<file path="src/rtl/play_time_cnt.sv">
// play_time_cnt: mm:ss play-time counter in BCD.
// A prescaler turns PRESC clock cycles of play into one elapsed second.
// time_bcd advances 00:00..99:59 and then wraps. tick_1hz and wrap are
// registered one-cycle pulses. digit is a combinational nibble mux for a
// display scan stage.
// Optional build macro PLAY_TIME_BLANK_EN: when defined, the minutes-tens
// digit shows as 4'hF (blank) while it is zero. time_bcd is not affected.
module play_time_cnt #(
  parameter int PRESC = 50000000
) (
  input  logic        clk,
  input  logic        rst_n,
  input  logic        play,
  input  logic        clr,
  input  logic [2:1]  sel,
  output logic [16:1] time_bcd,
  output logic [4:1]  digit,
  output logic        tick_1hz,
  output logic        wrap
);

  localparam int PW = (PRESC > 2) ? $clog2(PRESC) : 1;
  localparam logic [PW-1:0] LAST = PW'(PRESC - 1);

  logic [PW-1:0] presc;
  logic          terminal;
  logic [16:1]   next_time;
  logic          next_wrap;

  assign terminal = (presc == LAST);

  // BCD increment with carries between digits; >= keeps every nibble in range
  always_comb begin
    next_time = time_bcd;
    next_wrap = 1'b0;
    if (time_bcd[4:1] >= 4'd9) begin
      next_time[4:1] = 4'd0;
      if (time_bcd[8:5] >= 4'd5) begin
        next_time[8:5] = 4'd0;
        if (time_bcd[12:9] >= 4'd9) begin
          next_time[12:9] = 4'd0;
          if (time_bcd[16:13] >= 4'd9) begin
            next_time[16:13] = 4'd0;
            next_wrap        = 1'b1;
          end else begin
            next_time[16:13] = time_bcd[16:13] + 4'd1;
          end
        end else begin
          next_time[12:9] = time_bcd[12:9] + 4'd1;
        end
      end else begin
        next_time[8:5] = time_bcd[8:5] + 4'd1;
      end
    end else begin
      next_time[4:1] = time_bcd[4:1] + 4'd1;
    end
  end

  // Prescaler, time register and pulses. clr beats play, and a paused
  // cycle holds the prescaler so no partial second is lost or added.
  always_ff @(posedge clk or negedge rst_n) begin
    if (!rst_n) begin
      presc    <= '0;
      time_bcd <= '0;
      tick_1hz <= 1'b0;
      wrap     <= 1'b0;
    end else if (clr) begin
      presc    <= '0;
      time_bcd <= '0;
      tick_1hz <= 1'b0;
      wrap     <= 1'b0;
    end else if (play && terminal) begin
      presc    <= '0;
      time_bcd <= next_time;
      tick_1hz <= 1'b1;
      wrap     <= next_wrap;
    end else begin
      if (play) begin
        presc <= presc + 1'b1;
      end
      tick_1hz <= 1'b0;
      wrap     <= 1'b0;
    end
  end

  // Digit select for the display scan, with no added latency
  always_comb begin
    digit = 4'h0;
    case (sel)
      2'd0: digit = time_bcd[4:1];
      2'd1: digit = time_bcd[8:5];
      2'd2: digit = time_bcd[12:9];
      default: begin
`ifdef PLAY_TIME_BLANK_EN
        if (time_bcd[16:13] == 4'd0) begin
          digit = 4'hF;
        end else begin
          digit = time_bcd[16:13];
        end
`else
        digit = time_bcd[16:13];
`endif
      end
    endcase
  end

endmodule

</file>
<file path="config.mk">
export PLATFORM = ihp-sg13g2
export DESIGN_NAME = play_time_cnt
export DESIGN_NICKNAME = d
export VERILOG_FILES = /design/src/rtl/play_time_cnt.sv
export SDC_FILE = /design/constraint.sdc
export NUM_CORES = 1
export LEC_CHECK = 0
export BUFFER_PORTS_ARGS = -buffer_cell sg13g2_buf_2
export CORE_ASPECT_RATIO = 1.75
export CORE_MARGIN = 20
export CORE_UTILIZATION = 59
export CTS_CLUSTER_SIZE = 8
export DETAILED_ROUTE_END_ITERATION = 16
export PLACE_DENSITY = 0.83
export SETUP_SLACK_MARGIN = 0.5
export SLEW_MARGIN = 30
export SYNTH_ARGS = -nofsm -noshare
export SYNTH_HDL_FRONTEND = slang
export SYNTH_SLANG_ARGS = --single-unit
</file>
<file path="constraint.sdc">
create_clock -name clk -period 1.6 [get_ports clk]
set_input_delay 0.08 -clock clk [delete_from_list [all_inputs] [get_ports clk]]
set_output_delay 0.08 -clock clk [all_outputs]
set_load 0.02 [all_outputs]
</file>
<file path="ihp-sg13g2_excerpts/config.mk">
# Some lines of ihp-sg13g2/config.mk
# The design's config.mk overrides what is set with ?=.
export DONT_USE_CELLS += \
sg13g2_lgcp_1 \
sg13g2_sighold \
sg13g2_slgcp_1 \
sg13g2_dfrbp_2
export CORE_MARGIN ?= 17.5
export PLACE_DENSITY ?= 0.65
export MIN_ROUTING_LAYER    ?= Metal2
export MAX_ROUTING_LAYER    ?= Metal5
</file>
<file path="ihp-sg13g2_excerpts/tech.lef">
# Some lines of ihp-sg13g2/lef/sg13g2_tech.lef
LAYER Metal2
  TYPE ROUTING ;
  DIRECTION VERTICAL ;
  PITCH 0.48 ;
  WIDTH 0.20 ;
END Metal2
LAYER Metal3
  TYPE ROUTING ;
  DIRECTION HORIZONTAL ;
  PITCH 0.42 ;
  WIDTH 0.20 ;
END Metal3
LAYER Metal4
  TYPE ROUTING ;
  DIRECTION VERTICAL ;
  PITCH 0.48 ;
  WIDTH 0.20 ;
END Metal4
LAYER Metal5
  TYPE ROUTING ;
  DIRECTION HORIZONTAL ;
  PITCH 0.42 ;
  WIDTH 0.20 ;
END Metal5
# Some lines of ihp-sg13g2/lef/sg13g2_stdcell.lef
SITE CoreSite
  CLASS CORE ;
  SIZE 0.48 BY 3.78 ;
END CoreSite
</file>
<file path="ihp-sg13g2_excerpts/setRC.tcl">
# Some lines of ihp-sg13g2/setRC.tcl
# Resistance in kohm and capacitance in pF, per um of wire. Final timing uses extracted values instead.
set_layer_rc -layer Metal2 -resistance 2.53519E-03 -capacitance 1.69121E-04
set_layer_rc -layer Metal3 -resistance 1.54329E-03 -capacitance 1.82832E-04
set_layer_rc -layer Metal4 -resistance 6.31424E-04 -capacitance 1.66454E-04
set_layer_rc -layer Metal5 -resistance 6.84051E-04 -capacitance 8.57431E-05
set_wire_rc -signal -resistance 2.07259E-03 -capacitance 1.73072E-04
set_wire_rc -clock -resistance 2.48603E-03 -capacitance 1.44812E-04
</file>
<file path="ihp-sg13g2_excerpts/cells.lib">
/* An excerpt, not the whole library; the values are those that the flow read. Cells: for some kinds
   of gate, the type with the most total area after synthesis of run 1. It also covers part of the
   worst setup path after synthesis of run 1. Delay tables are given for some arcs of that path, cut
   to the rows and columns near its slews and loads. Of an arc's conditions, only those that set its
   delay on the path are kept. Other cells, attributes and tables are omitted. */
/* ihp-sg13g2/lib/sg13g2_stdcell_typ_1p20V_25C.lib */
library (sg13g2_stdcell_typ_1p20V_25C) {
  delay_model : table_lookup;
  capacitive_load_unit (1,pf);
  leakage_power_unit : "1pW";
  time_unit : "1ns";
  voltage_unit : "1V";
  nom_temperature : 25;
  nom_voltage : 1.2;
  operating_conditions (sg13g2_stdcell_typ_1p20V_25C) {
    process : 1;
    temperature : 25;
    voltage : 1.2;
  }
  lu_table_template (TIMING_DELAY_7x7ds1) {
    variable_1 : input_net_transition;
    variable_2 : total_output_net_capacitance;
  }
  cell (sg13g2_a21oi_1) {
    area : 9.072;
    pin (Y) {
      direction : "output";
      function : "!((A1*A2)+B1)";
      timing () {
        related_pin : "A2";
        timing_sense : negative_unate;
        timing_type : combinational;
        cell_rise (TIMING_DELAY_7x7ds1) {
          index_1 ("0.0186, 0.0966, 0.174");
          index_2 ("0.001, 0.0234");
          values ( \
            "0.0549455, 0.186451", \
            "0.0831245, 0.219637", \
            "0.100136, 0.247476" \
          );
        }
      }
    }
    pin (A1) {
      direction : "input";
      capacitance : 0.00301392;
    }
    pin (A2) {
      direction : "input";
      capacitance : 0.00304949;
    }
    pin (B1) {
      direction : "input";
      capacitance : 0.00287829;
    }
  }
  cell (sg13g2_dfrbpq_1) {
    area : 48.9888;
    cell_leakage_power : 510.516;
    pin (Q) {
      direction : "output";
      function : "IQ";
      timing () {
        related_pin : "CLK";
        timing_sense : non_unate;
        timing_type : rising_edge;
        cell_rise (TIMING_DELAY_7x7ds1) {
          index_1 ("0.0186, 0.0966, 0.174");
          index_2 ("0.001, 0.0234, 0.039");
          values ( \
            "0.156312, 0.221556, 0.264872", \
            "0.193883, 0.259702, 0.303134", \
            "0.219552, 0.28525, 0.328671" \
          );
        }
      }
    }
    pin (CLK) {
      direction : "input";
      capacitance : 0.00276968;
    }
    pin (D) {
      direction : "input";
      capacitance : 0.00141962;
    }
    pin (RESET_B) {
      direction : "input";
      capacitance : 0.00508666;
    }
    ff (IQ,IQN) {
      clear : "RESET_B'";
      clocked_on : "CLK";
      next_state : "D";
    }
  }
  cell (sg13g2_mux2_2) {
    area : 19.9584;
    pin (X) {
      direction : "output";
      function : "(!S*A0)+(S*A1)";
      timing () {
        related_pin : "S";
        timing_sense : negative_unate;
        timing_type : combinational;
        when : "(A0 * !A1)";
        cell_fall (TIMING_DELAY_7x7ds1) {
          index_1 ("0.0966, 0.174, 0.3294, 0.6408");
          index_2 ("0.001, 0.0468");
          values ( \
            "0.193317, 0.272163", \
            "0.214624, 0.293276", \
            "0.245266, 0.323874", \
            "0.28999, 0.36845" \
          );
        }
      }
    }
    pin (A0) {
      direction : "input";
      capacitance : 0.00277208;
    }
    pin (A1) {
      direction : "input";
      capacitance : 0.00287527;
    }
    pin (S) {
      direction : "input";
      capacitance : 0.00504218;
    }
  }
  cell (sg13g2_nand2b_2) {
    area : 14.5152;
    pin (Y) {
      direction : "output";
      function : "!(!A_N*B)";
      timing () {
        related_pin : "A_N";
        timing_sense : positive_unate;
        timing_type : combinational;
        cell_fall (TIMING_DELAY_7x7ds1) {
          index_1 ("0.174, 0.3294");
          index_2 ("0.001, 0.0468");
          values ( \
            "0.148539, 0.254066", \
            "0.18721, 0.295218" \
          );
        }
      }
    }
    pin (A_N) {
      direction : "input";
      capacitance : 0.00219968;
    }
    pin (B) {
      direction : "input";
      capacitance : 0.00561566;
    }
  }
  cell (sg13g2_nand3_1) {
    area : 9.072;
    cell_leakage_power : 87.1848;
    pin (Y) {
      direction : "output";
      function : "!(A*B*C)";
    }
    pin (A) {
      direction : "input";
      capacitance : 0.00287977;
    }
    pin (B) {
      direction : "input";
      capacitance : 0.00300949;
    }
    pin (C) {
      direction : "input";
      capacitance : 0.00297917;
    }
  }
  cell (sg13g2_nor2_1) {
    area : 7.2576;
    cell_leakage_power : 82.9235;
    pin (Y) {
      direction : "output";
      function : "!(A+B)";
    }
    pin (A) {
      direction : "input";
      capacitance : 0.00304068;
    }
    pin (B) {
      direction : "input";
      capacitance : 0.00291906;
    }
  }
  cell (sg13g2_nor4_2) {
    area : 21.7728;
    pin (Y) {
      direction : "output";
      function : "!(A+B+C+D)";
      timing () {
        related_pin : "C";
        timing_sense : negative_unate;
        timing_type : combinational;
        cell_rise (TIMING_DELAY_7x7ds1) {
          index_1 ("0.0186, 0.0966");
          index_2 ("0.001, 0.0468");
          values ( \
            "0.0914896, 0.366506", \
            "0.115165, 0.392629" \
          );
        }
      }
    }
    pin (A) {
      direction : "input";
      capacitance : 0.00575888;
    }
    pin (B) {
      direction : "input";
      capacitance : 0.00571716;
    }
    pin (C) {
      direction : "input";
      capacitance : 0.00567206;
    }
    pin (D) {
      direction : "input";
      capacitance : 0.00553397;
    }
  }
  cell (sg13g2_xnor2_1) {
    area : 14.5152;
    cell_leakage_power : 194.767;
    pin (Y) {
      direction : "output";
      function : "!(A^B)";
    }
    pin (A) {
      direction : "input";
      capacitance : 0.00562179;
    }
    pin (B) {
      direction : "input";
      capacitance : 0.00508831;
    }
  }
}
</file>
* Word level (Yosys, flattened, before mapping)
Index checks and enable logic that the tools add are counted.
** Storage, ports and cells
- Register bits after elaboration :: 44
- Output and inout port bits :: 22
- Word-level logic and storage cells :: 50
** Cells by class
- Add/subtract/negate cells :: 5
- Magnitude comparators :: 4
- Equality and inequality tests :: 3
- Muxes and demuxes :: 21
- Reductions and logical operators :: 10
** Operators with widths (count)
- $mux W26 :: 3
- $mux W16 :: 2
- $add A26 B1 Y26 const B :: 1
- $eq A26 B26 Y1 const B :: 1
- $mux W4 :: 5
- $add A4 B1 Y4 const B :: 4
- $ge A4 B4 Y1 const B :: 3
- $mux W12 :: 1
- $pmux W4 S3 :: 1
- $mux W1 :: 8
- $mux W8 :: 1
- $reduce_bool A2 Y1 :: 4
- $ge A4 B3 Y1 const B :: 1
- $reduce_and A4 Y1 :: 1
- $reduce_and A3 Y1 :: 1
- $reduce_bool A3 Y1 :: 1
- $eq A2 B1 Y1 const B :: 1
- $eq A2 B2 Y1 const B :: 1
- $logic_not A2 Y1 :: 1
- $reduce_and A2 Y1 :: 1
- $logic_and A1 B1 Y1 :: 1

* Depth between registers and ports, before layout
Gate-level depths: netlist of run 1.
- Depth after elaboration :: 7
- Mapped depth :: 7
- Gate-level depth less buffers :: 5

* Least setup slack after synthesis of run 1
Ideal clock, no wire load.
- Kind :: register to register
- Start :: register presc[5]
- End :: register time_bcd[3] (netlist bit)
- Library setup time :: 126 ps
- Arrival time :: 1145 ps
- Required time :: 1474 ps
- Setup slack :: 329 ps
- Cell stages (with the launch flop) :: 6
- Cell sequence :: dfrbpq_1 > nand4_1 > nand2b_2 > nor4_2 > mux2_2 > a21oi_1
** On the way
- Word-level cells in the longest chain between the ends :: 3
** RTL lines
- from (decl) :: RTL line 25 : logic [PW-1:0] presc;
- from (signal assigned) :: RTL line 79 : presc <= presc + 1'b1;
- $eq A26 B26 Y1 :: RTL line 30 : assign terminal = (presc == LAST);
- $logic_and A1 B1 Y1 :: RTL line 72 : end else if (play && terminal) begin
- $reduce_bool A2 Y1 (no line)
- to (signal assigned) :: RTL line 74 : time_bcd <= next_time;
- to (decl) :: RTL line 16 : output logic [16:1] time_bcd,
No other way between the ends.
A chain may end at the register's enable or synchronous reset.

* Final worst setup path of run 1
- Start :: register presc[4]
- End :: register time_bcd[11] (netlist bit)
** On the way
- Word-level cells in the longest chain between the ends :: 4
** RTL lines (RTL line)
- $eq A26 B26 Y1 :: 30
- $logic_and A1 B1 Y1 :: 72
- $reduce_bool A2 Y1 (no line)
- $reduce_and A3 Y1 (no line)
No other way between the ends.

* The excerpt's cells in the synthesized netlist of run 1
** Instances and area
- dfrbpq_1 :: count 43, total area 2106.5 um2
- nor2_1 :: count 36, total area 261.3 um2
- xnor2_1 :: count 16, total area 232.2 um2
- nand3_1 :: count 18, total area 163.3 um2
- a21oi_1 :: count 13, total area 117.9 um2
- nor4_2 :: count 3, total area 65.3 um2
- mux2_2 :: count 1, total area 20.0 um2
- nand2b_2 :: count 1, total area 14.5 um2
- types not in the excerpt (27) :: count 140, total area 1478.7 um2
- all cells :: count 271, total area 4459.8 um2

* Cell delays on the worst setup path before layout of run 1
Ideal clock, no wire load.
** Start of the path
- Kind :: register to register
- Clock arrival at the launching flip-flop :: 0.0000 ns
** Arcs
- dfrbpq_1 :: pins CLK->Q, edge in and out rise->rise, input slew 0.0000 ns, output load 0.0117 pF, arc delay 0.1785 ns
- nand4_1 :: pins C->Y, edge in and out rise->fall, input slew 0.0583 ns, output load 0.0194 pF, arc delay 0.2406 ns
- nand2b_2 :: pins A_N->Y, edge in and out fall->fall, input slew 0.2443 ns, output load 0.0255 pF, arc delay 0.2230 ns
- nor4_2 :: pins C->Y, edge in and out fall->rise, input slew 0.0928 ns, output load 0.0170 pF, arc delay 0.2107 ns
- mux2_2 :: pins S->X, edge in and out rise->fall, input slew 0.2244 ns, output load 0.0030 pF, arc delay 0.2280 ns
- a21oi_1 :: pins A2->Y, edge in and out fall->rise, input slew 0.0370 ns, output load 0.0014 pF, arc delay 0.0640 ns
** End of the path
- Arrival time :: 1.1448 ns
- Required time :: 1.4736 ns
- Setup slack :: 0.3288 ns

==> results of run 1 <==
[worst max-delay path: stages (launching register included)]
cell	delay [ns]
dfrbpq_2	0.19
nand4_1	0.12
buf_4	0.11
buf_8	0.07
nor3_2	0.11
buf_1	0.12
buf_1	0.09
nand4_1	0.10
buf_4	0.12
o21ai_1	0.09
a21oi_1	0.09
[layer usage]
layer	share of wire	global-route usage	vias up
Metal3	0.35	0.0945	137
Metal1	-	-	1200
Metal4	0.098	0.0109	2
Metal2	0.55	0.249	1181
Metal5	0.0013	0	-
[state kept, by name, summed over array words and instances (netlist names)]
signal / cells
presc: 26
tick_1hz: 1
time_bcd: 15
wrap: 1
[Yosys cell counts, types with 3 or more instances]
library cell and n:
nand2b_1 4, and4_1 4, nor2_1 36, o21ai_1 16, xor2_1 7, and3_1 4, nor3_1 13, nor2b_1 10
nor4_1 7, inv_1 10, nor4_2 3, a21oi_1 13, nand3_1 18, buf_1 7, xnor2_1 16, nand2_1 17
nand4_1 14, dfrbpq_1 43, or4_1 4, mux4_1 3, nand3b_1 4
[area by class of cell]
cell class / instances / area (um^2) / area share
inverter: 10 / 54.4 / 0.00957
tie: 1 / 7.26 / 0.00128
clock buffer: 11 / 145 / 0.0255
timing repair buffer: 98 / 980 / 0.172
clock inverter: 5 / 27.2 / 0.00478
multi-input combinational: 206 / 2350 / 0.413
sequential: 43 / 2130 / 0.374
[per-stage QoR]
stage | std cells | area (um^2) | power (uW)
after floorplan | 271 | 4580 | 1520
after global placement | 310 | 4870 | 1550
after detailed placement | 310 | 4870 | 1550
after CTS | 356 | 5420 | 2020
after global routing | 374 | 5690 | 2070
final | 374 | 5690 | 2020
[power by group through the flow]
| stage | clock, uW | combinational (uW) | sequential, uW |
|---|---|---|---|
| after floorplan | 0 | 35.5 | 1480 |
| after global placement | 0 | 65.9 | 1480 |
| after detailed placement | 0 | 68.2 | 1480 |
| after CTS | 484 | 69.6 | 1460 |
| after global routing | 527 | 81.0 | 1460 |
| final | 479 | 74.7 | 1460 |
[worst max path at each step]
stage | start | slack [ns] | endpoint
floorplan | presc[6] | 0.34 | time_bcd[3]
global placement | presc[3] | 0.22 | time_bcd[3]
detailed placement | presc[20] | 0.21 | time_bcd[16]
CTS | presc[6] | 0.29 | presc[19]
global route | presc[4] | 0.16 | time_bcd[11]
finish | presc[4] | 0.25 | time_bcd[11]
[layout by cell type (no fill, tap or decap), drive strengths merged]
cell type    count
buf            108
dfrbpq          43
nor2            36
nand3           18
nand2           17
o21ai           16
xnor2           16
inv             15
nand4           14
nor3            14
a21oi           13
nor2b           10
nor4            10
xor2             7
or4              5
and4             5
nand2b           5
and3             4
nand3b           4
mux4             3
and2             2
a221oi           2
or3              2
or2              2
mux2             1
tielo            1
dlygate4sd3      1
[cell families (layout without fill, tap and decap cells)]
logic type      after synthesis  in the layout  synth area share
compound gates               31             31            0.0655
simple gates                148            148             0.321
flops                        43             43             0.472
other cells                   1              1           0.00163
buf+inv                      21            124            0.0342
xor+xnor                     23             23            0.0749
mux                           4              4            0.0301
[repair_timing]
action,4_1_cts,5_1_grt
resized for setup,16,24
endpoints found under the hold margin,0,3
hold buffers,0,1
setup buffers,30,17
pin swaps,28,30
setup endpoints to repair,35,38
==> results.yml, run 1 <==
synth:
  synth_seq_cells: 43
  synthesis.area_um2: 4460
  synth_ff_type: "dfrbpq_1"
  synth_nets: 277
  syn_area_per_cell_um2: 16.5
  synth.distinct_cells: 35
  ys_seq_area_frac: 0.472
  synth_top_area_frac: 0.472
  yosys.area.top_type: "dfrbpq_1"
  synthCells: 271
  yosysWarnings: 1
  synthTopCellsByArea: "dfrbpq_1 47%, nor2_1 5.9%, xnor2_1 5.2%, nand3_1 3.7%, nand4_1 3.4%"
pwr:
  seq_power_share: 0.726
  power_switching_uw: 301
  comb_power_share: 0.037
  power_leakage_uw: 0.129
  pwr-share-clk: 0.237
  switching_share: 0.149
  powerDensity_nw_per_um2: 355
  p_int_uw: 1720
  peakVddDrop_v: 0.00393
setup_path:
  required_ns: 1.71
  r2r_end: "time_bcd[11]"
  startpoint_type: "flop"
  worstReg2RegStart: "presc[4]"
  critPathKind: "reg2reg"
  crit_fanout: 6
  reg2reg_depth: 10
  crit_arrival_ns: 1.46
  reg2reg_slack_ns: 0.25
  cp-end-kind: "flop"
route:
  drt_iter0_drc: 204
  routedWlPerCell_um: 27.0
  wl_mm: 10.1
  route.metal3.wl_mm: 3.51
  wl_metal2_mm: 5.57
  drc_errors: 0
  ant_nets: 0
  num_vias: 2520
  post_drt_via_cell_ratio: 6.74
  wl_metal4_um: 986
  drt_pass1_iterations: 4
timing:
  fmax_mhz: 740
  final.min_clock_period_ns: 1.35
  rsz0062_at_grt: "yes"
  finClkSkew_ns: 0.00868
  drv_fanout: 0
  fin_ws_ns: 0.248
  slew_violations: 0
  final.period_utilization: 0.845
  max_slew_margin: 0.886
  whs_ns: 0.0440
  finalSetupTns_ns: 0
  worst_slew_pin_slew_ns: 0.285
  hold_viol_final: 0
  setup_violations: 0
cts:
  path_clk_slew_ns: 0.05
  cts.sink_count: 43
  cts_buffer_depth: 2
  cts.htree.levels: 3
  insertion_delay_ns: 0.23
  cts_tree: "built"
  root_buffer: "buf_4"
  numCtsBuffers: 9
final_layout:
  nFillCells: 269
  final_util: 0.795
  area_growth_syn_to_layout_pct: 27.6
  diodes: 0
  nets: 375
  drive_gt1_frac: 0.278
global_routing:
  overflow: 0
  grt_pass1_wl_mm: 14.8
  grt_max_degree: 9
  grt_pass1_vias: 2222
  antenna_found_initial: 0
  grt_use_total: 0.0835
placed_design:
  io_buffers: 26
  gp_congestion: 0.477
  pre_cts_slack_ns: 0.207
  hpwl_mm: 6.69
floorplan:
  num_io_pins: 28
  die_w_um: 106
  core_area_um2: 7160
  dieHeight_um: 155
  start_util: 0.623
  dieArea_um2: 16400
  rows: 29
  well_tap_count: 0
run_status:
  status: "finished clean"
worst_hold_path:
  hp-class: "in2async"
run:
  maxCapViolCount: 0
(Power assumes the default switching activity.)
==> run 2, diff against run 1 <==
--- a/config.mk
+++ b/config.mk
@@ -5,13 +5,14 @@
 export SDC_FILE = /design/constraint.sdc
 export NUM_CORES = 1
 export LEC_CHECK = 0
+export ABC_AREA = 1
 export BUFFER_PORTS_ARGS = -buffer_cell sg13g2_buf_2
 export CORE_ASPECT_RATIO = 1.75
 export CORE_MARGIN = 20
-export CORE_UTILIZATION = 59
+export CORE_UTILIZATION = 58
 export CTS_CLUSTER_SIZE = 8
 export DETAILED_ROUTE_END_ITERATION = 16
-export PLACE_DENSITY = 0.83
+export PLACE_DENSITY = 0.82
 export SETUP_SLACK_MARGIN = 0.5
 export SLEW_MARGIN = 30
 export SYNTH_ARGS = -nofsm -noshare
==> constraint.sdc (replaced) <==
create_clock -name clk -period 1.3 [get_ports clk]
set_input_delay 0.065 -clock clk [delete_from_list [all_inputs] [get_ports clk]]
set_output_delay 0.065 -clock clk [all_outputs]
set_load 0.02 [all_outputs]
==> run 2 against run 1 <==
The flow now finishes with violations (negative setup slack). Sequential power is 39% higher. Register-to-register slack got worse by 0.34 ns. Fmax shrank 3.0%. Count of clock-buffer cells in the layout shrank 2. Core utilization up 6.5 points. Area after synthesis is 6.3% lower. Synthesized cell count is 8.5% higher. Combinational power rose to 8.0 times the previous value. Critical path type unchanged. Largest cell class is now flip-flops and latches.
==> results.yml, run 2 <==
run_status:
  status: "finished with violations"
  violations: "negative setup slack"
setup_path:
  critPathKind: "reg2reg"
  startpoint_type: "flop"
  crit_arrival_ns: 1.50
  required_ns: 1.41
  crit_fanout: 4
  cp-end-kind: "flop"
final_layout:
  top_register: "presc"
  final_cell_mix: "55 x buf_1, 44 x buf_2, 38 x inv_1"
  drive_gt1_frac: 0.373
  nets: 421
  mostFrequentLayoutCell: "buf_1"
  diodes: 0
  reg_top3: "presc x26, time_bcd x15"
  area_growth_syn_to_layout_pct: 39.1
  largest_reg_flops: 26
  final_area_um2: 5810
  final_util: 0.860
  nFillCells: 233
floorplan:
  dieArea_um2: 15900
  num_io_pins: 28
  die_w_um: 104
  dieHeight_um: 152
  well_tap_count: 0
  core_area_um2: 6760
  start_util: 0.618
  rows: 28
route:
  wl_mm: 11.2
  drt_pass1_iterations: 4
  post_drt_via_cell_ratio: 6.57
  num_vias: 2745
  wl_metal2_mm: 6.02
  drc_errors: 0
  drt_iter0_drc: 237
  routedWlPerCell_um: 26.8
  wl_metal4_mm: 1.55
  route.metal3.wl_mm: 3.59
  ant_nets: 0
global_routing:
  grt_use_total: 0.0907
  grt_pass1_wl_mm: 15.5
  grt_pass1_vias: 2382
  overflow: 0
  grt_max_degree: 9
  antenna_found_initial: 0
cts:
  insertion_delay_ns: 0.23
  cts.htree.levels: 3
  cts_buffer_depth: 2
  numCtsBuffers: 9
  ctsHoldBuffers: 0
  cts.sink_count: 43
  path_clk_slew_ns: 0.05
  root_buffer: "buf_4"
  cts_tree: "built"
synth:
  yosys.area.top_type: "dfrbpq_1"
  synth_top_area_frac: 0.504
  yosysWarnings: 1
  synthTopCellsByArea: "dfrbpq_1 50%, nand2_1 8.3%, nand3_1 6.3%, nor2_1 6.3%, inv_1 5.6%"
  yosysMostFrequentCell: "nand2_1"
  ys_seq_area_frac: 0.504
  synth_ff_type: "dfrbpq_1"
  synthCells: 294
  synth_seq_cells: 43
  synth_nets: 300
  yosys-top-cells-count: "48 x nand2_1, 43 x dfrbpq_1, 43 x inv_1, 36 x nor2_1, 29 x nand3_1"
  synth.distinct_cells: 25
  syn_area_per_cell_um2: 14.2
  synthesis.area_um2: 4180
timing:
  hold_viol_final: 0
  worst_slew_pin_slew_ns: 0.240
  final.period_utilization: 1.07
  drv_fanout: 0
  fmax_mhz: 718
  fin_ws_ns: -0.0935
  final.min_clock_period_ns: 1.39
  finClkSkew_ns: 0.00913
  max_slew_margin: 0.904
  setup_violations: 16
  slew_violations: 0
  rsz0062_at_grt: "yes"
placed_design:
  placed_area_um2: 4690
  gp_congestion: 0.529
  io_buffers: 26
  hpwl_mm: 6.42
pwr:
  switching_share: 0.232
  pwr-share-clk: 0.181
  peakVddDrop_v: 0.00620
  power_switching_uw: 746
  p_int_uw: 2470
  power_leakage_uw: 0.107
  comb_power_share: 0.187
  powerDensity_nw_per_um2: 553
  power_uw: 3210
  seq_power_share: 0.632
worst_hold_path:
  hp-class: "in2reg"
run:
  maxCapViolCount: 0
[run 2: cell types whose count changed after synthesis, sizes merged, moves of 6 or more]
cell   delta
xnor2    -12
a21oi     +9
xor2      -7
inv      +33
nand3    +11
buf       -6
nor4      -7
nor2b     -7
o21ai     -7
nand2    +33
nand4     -8
[run 2: through the flow]
stage | instances | setup TNS, ns | hold slack [ns] | setup WS, ns
finish | 418 | -0.673 | 0.0593 | -0.0935
detailed placement | 353 | -0.197 | 0.263 | -0.0439
global route | 418 | -2.49 | 0.0431 | -0.183
floorplan | 294 | 0 | 0.126 | 0.0183
global placement | 353 | -0.0423 | 0.259 | -0.0158
CTS | 408 | 0 | 0.0199 | 0.0416
[run 2: final cells by class]
class | count | area (um^2) | share of cell area
sequential | 43 | 2140 | 0.368
tie | 1 | 7.26 | 0.00125
clock inverter | 5 | 27.2 | 0.00468
inverter | 43 | 267 | 0.0459
clock buffer | 9 | 131 | 0.0225
timing repair buffer | 115 | 1190 | 0.204
multi-input combinational | 202 | 2050 | 0.353
[run 2: worst max-delay path: stages, from the launching register on]
cell,delay (ns)
dfrbpq_1,0.20
inv_2,0.05
nor4_2,0.13
nand4_1,0.14
nor2_2,0.10
nand2_2,0.08
buf_1,0.11
a21oi_1,0.14
nand3_1,0.15
buf_4,0.12
nand2_1,0.04
nand2_1,0.04
[run 2: final timing paths]
path                       slack, ns      endpoint  cells after the start  startpoint
min reg2reg                     0.30     presc[19]                      2   presc[19]
max reg2reg                    -0.09  time_bcd[15]                     11   presc[12]
min in group asynchronous       0.09   time_bcd[4]                      1       rst_n
max in group asynchronous       0.82     presc[12]                      3       rst_n
min                             0.06     presc[18]                      2         clr
max                            -0.09  time_bcd[15]                     11   presc[12]
[run 2: power groups by stage]
| stage | Sequential, uW | Clock, uW | Combinational, uW |
|---|---|---|---|
| floorplan | 2070 | 0 | 207 |
| global placement | 2020 | 0 | 454 |
| detailed placement | 2030 | 0 | 466 |
| CTS | 2020 | 570 | 546 |
| global route | 2040 | 627 | 649 |
| finish | 2030 | 581 | 601 |
[run 2: cells by family after synthesis]
family | after synthesis | share of synthesized area
simple gates | 160 | 0.325
buf+inv | 48 | 0.0656
flops | 43 | 0.504
compound gates | 38 | 0.0894
xor+xnor | 4 | 0.0139
other cells | 1 | 0.00174
[run 2: metal layers]
metal / part of all wire / vias up / GRT usage
Metal1: - / 1254 / -
Metal3: 0.32 / 222 / 0.100
Metal4: 0.14 / 10 / 0.0103
Metal5: 0.0045 / - / 0
Metal2: 0.54 / 1259 / 0.276
[run 2: timing repair]
item                                    CTS  global route
setup buffers                            41            10
endpoints found under the setup margin   42            45
pin swaps                                24            16
gates resized for setup                  77            39
==> run 3, diff against run 2 <==
--- a/config.mk
+++ b/config.mk
@@ -6,7 +6,7 @@
 export NUM_CORES = 1
 export LEC_CHECK = 0
 export ABC_AREA = 1
-export BUFFER_PORTS_ARGS = -buffer_cell sg13g2_buf_2
+export BUFFER_PORTS_ARGS = -buffer_cell sg13g2_buf_4
 export CORE_ASPECT_RATIO = 1.75
 export CORE_MARGIN = 20
 export CORE_UTILIZATION = 58
==> run 3 against run 2 <==
The run still ends with negative setup slack unresolved. Largest power group unchanged. Via count is 0.11% lower. Worst hold slack worse by 0.014 ns. Highest routed layer is now Metal4. Count of clock-buffer cells in the layout stayed put. Non-clock buffer count is 8 higher. Fmax is 6.6% lower. Largest cell class unchanged. Power is 1.2% lower. Register-to-register slack worse by 0.099 ns.
==> results.yml, run 3 (synthesized netlist as in run 2, its figures left out) <==
run_status:
  status: "finished with violations"
  violations: "negative setup slack"
cts:
  cts.htree.levels: 3
  ctsHoldBuffers: 0
  numCtsBuffers: 9
  insertion_delay_ns: 0.23
  root_buffer: "buf_4"
  path_clk_slew_ns: 0.05
  cts.sink_count: 43
  cts_tree: "built"
  cts_buffer_depth: 2
timing:
  finClkSkew_ns: 0.00872
  setup_violations: 25
  drv_fanout: 0
  worst_slew_pin_slew_ns: 0.287
  whs_ns: 0.0452
  rsz0062_at_grt: "yes"
  slew_violations: 0
  fmax_mhz: 670
  final.min_clock_period_ns: 1.49
  max_slew_margin: 0.886
  hold_viol_final: 0
  final.period_utilization: 1.15
  fin_ws_ns: -0.193
placed_design:
  gp_congestion: 0.532
  pre_cts_slack_ns: -0.0374
  hpwl_mm: 6.28
  placed_cells: 357
  io_buffers: 26
floorplan:
  dieHeight_um: 152
  core_area_um2: 6760
  dieArea_um2: 15900
  well_tap_count: 0
  num_io_pins: 28
  rows: 28
  start_util: 0.618
  die_w_um: 104
route:
  drt_iter0_drc: 202
  post_drt_via_cell_ratio: 6.44
  drc_errors: 0
  drt_pass1_iterations: 5
  routedWlPerCell_um: 25.7
  wl_mm: 10.9
  ant_nets: 0
  num_vias: 2742
final_layout:
  top_register: "presc"
  final_cell_mix: "68 x buf_1, 42 x inv_1, 37 x buf_4"
  instances_no_fill: 426
  reg_top3: "presc x26, time_bcd x15"
  nets: 429
  diodes: 0
  final_util: 0.871
  largest_reg_flops: 26
  area_growth_syn_to_layout_pct: 40.9
  drive_gt1_frac: 0.326
  mostFrequentLayoutCell: "buf_1"
setup_path:
  r2r_end: "presc[24]"
  crit_arrival_ns: 1.60
  startpoint: "presc[6]"
  worstReg2RegStart: "presc[6]"
  cp-end-kind: "flop"
  reg2reg_slack_ns: -0.19
  cp_slowest_cell: "dfrbpq_1"
  crit_fanout: 4
  crit_chain: "nor2b_2, nand3_1, nor3_2, nand3_1, buf_4, buf_2, nor3_2, nand3_1, nand2_1, nor2b_1"
  crit_path_frequent_cell: "nand3_1"
  cp-endpoint: "presc[24]"
  cpPeakStageDelay_ns: 0.22
  startpoint_type: "flop"
  critPathKind: "reg2reg"
  reg2reg_depth: 10
  required_ns: 1.41
pwr:
  p_int_uw: 2470
  pwr-share-clk: 0.182
  comb_power_share: 0.176
  powerDensity_nw_per_um2: 539
  power_switching_uw: 700
  power_leakage_uw: 0.106
  switching_share: 0.221
  seq_power_share: 0.642
  peakVddDrop_v: 0.00745
run:
  maxCapViolCount: 0
global_routing:
  grt_pass1_wl_mm: 15.6
  overflow: 0
  grt_max_degree: 9
  grt_pass1_vias: 2426
  antenna_found_initial: 0
  grt_use_total: 0.0896
worst_hold_path:
  hp-class: "in2async"
==> run 3: critical path: cells and delay by family, from the launching register on <==
kind,cells,cell delay [ns]
and+or+nand+nor,8,0.95
DFF,1,0.22
buffers and inverters,2,0.21
==> run 3: worst min path at each step <==
stage / endpoint / start
floorplan: wrap / clr
global placement: presc[15] / play
detailed placement: presc[15] / play
CTS: presc[15] / play
global route: time_bcd[7] / rst_n
finish: time_bcd[7] / rst_n
==> run 3: layout make-up <==
cell class	count	area, um^2
multi-input combinational	202	2010
tie	1	7.26
fill	210	871
clock inverter	5	27.2
timing repair buffer	123	1310
sequential	43	2140
clock buffer	9	131
inverter	43	259
==> run 3: metal layers <==
layer   wire, um  global-route usage  share of wire  up-vias
Metal1         -                   -              -     1270
Metal2      5420               0.254           0.50     1253
Metal3      3790               0.105           0.35      219
Metal4      1730              0.0209           0.16        0
Metal5         0                   0              0        -
==> run 3: per-stage QoR <==
| stage | power (uW) | cell area [um^2] | setup TNS [ns] |
|---|---|---|---|
| finish | 3170 | 5890 | -2.03 |
| global route | 3270 | 5890 | -3.59 |
| CTS | 3150 | 5600 | 0 |
| detailed placement | 2540 | 4840 | -0.182 |
| global placement | 2530 | 4840 | -0.0508 |
| floorplan | 2280 | 4220 | 0 |
==> run 3: power groups by stage <==
stage | Combinational [uW] | Sequential (uW) | Clock [uW]
6_report | 559 | 2040 | 577
5_1_grt | 605 | 2050 | 621
4_1_cts | 550 | 2040 | 569
3_5_place_dp | 503 | 2040 | 0
3_3_place_gp | 492 | 2040 | 0
2_1_floorplan | 207 | 2070 | 0
==> run 3: timing repair <==
item,4_1_cts,5_1_grt
endpoints found under the setup margin,42,47
hold endpoints to repair,0,0
setup buffers,41,14
pin swaps,22,17
gates resized for setup,62,37
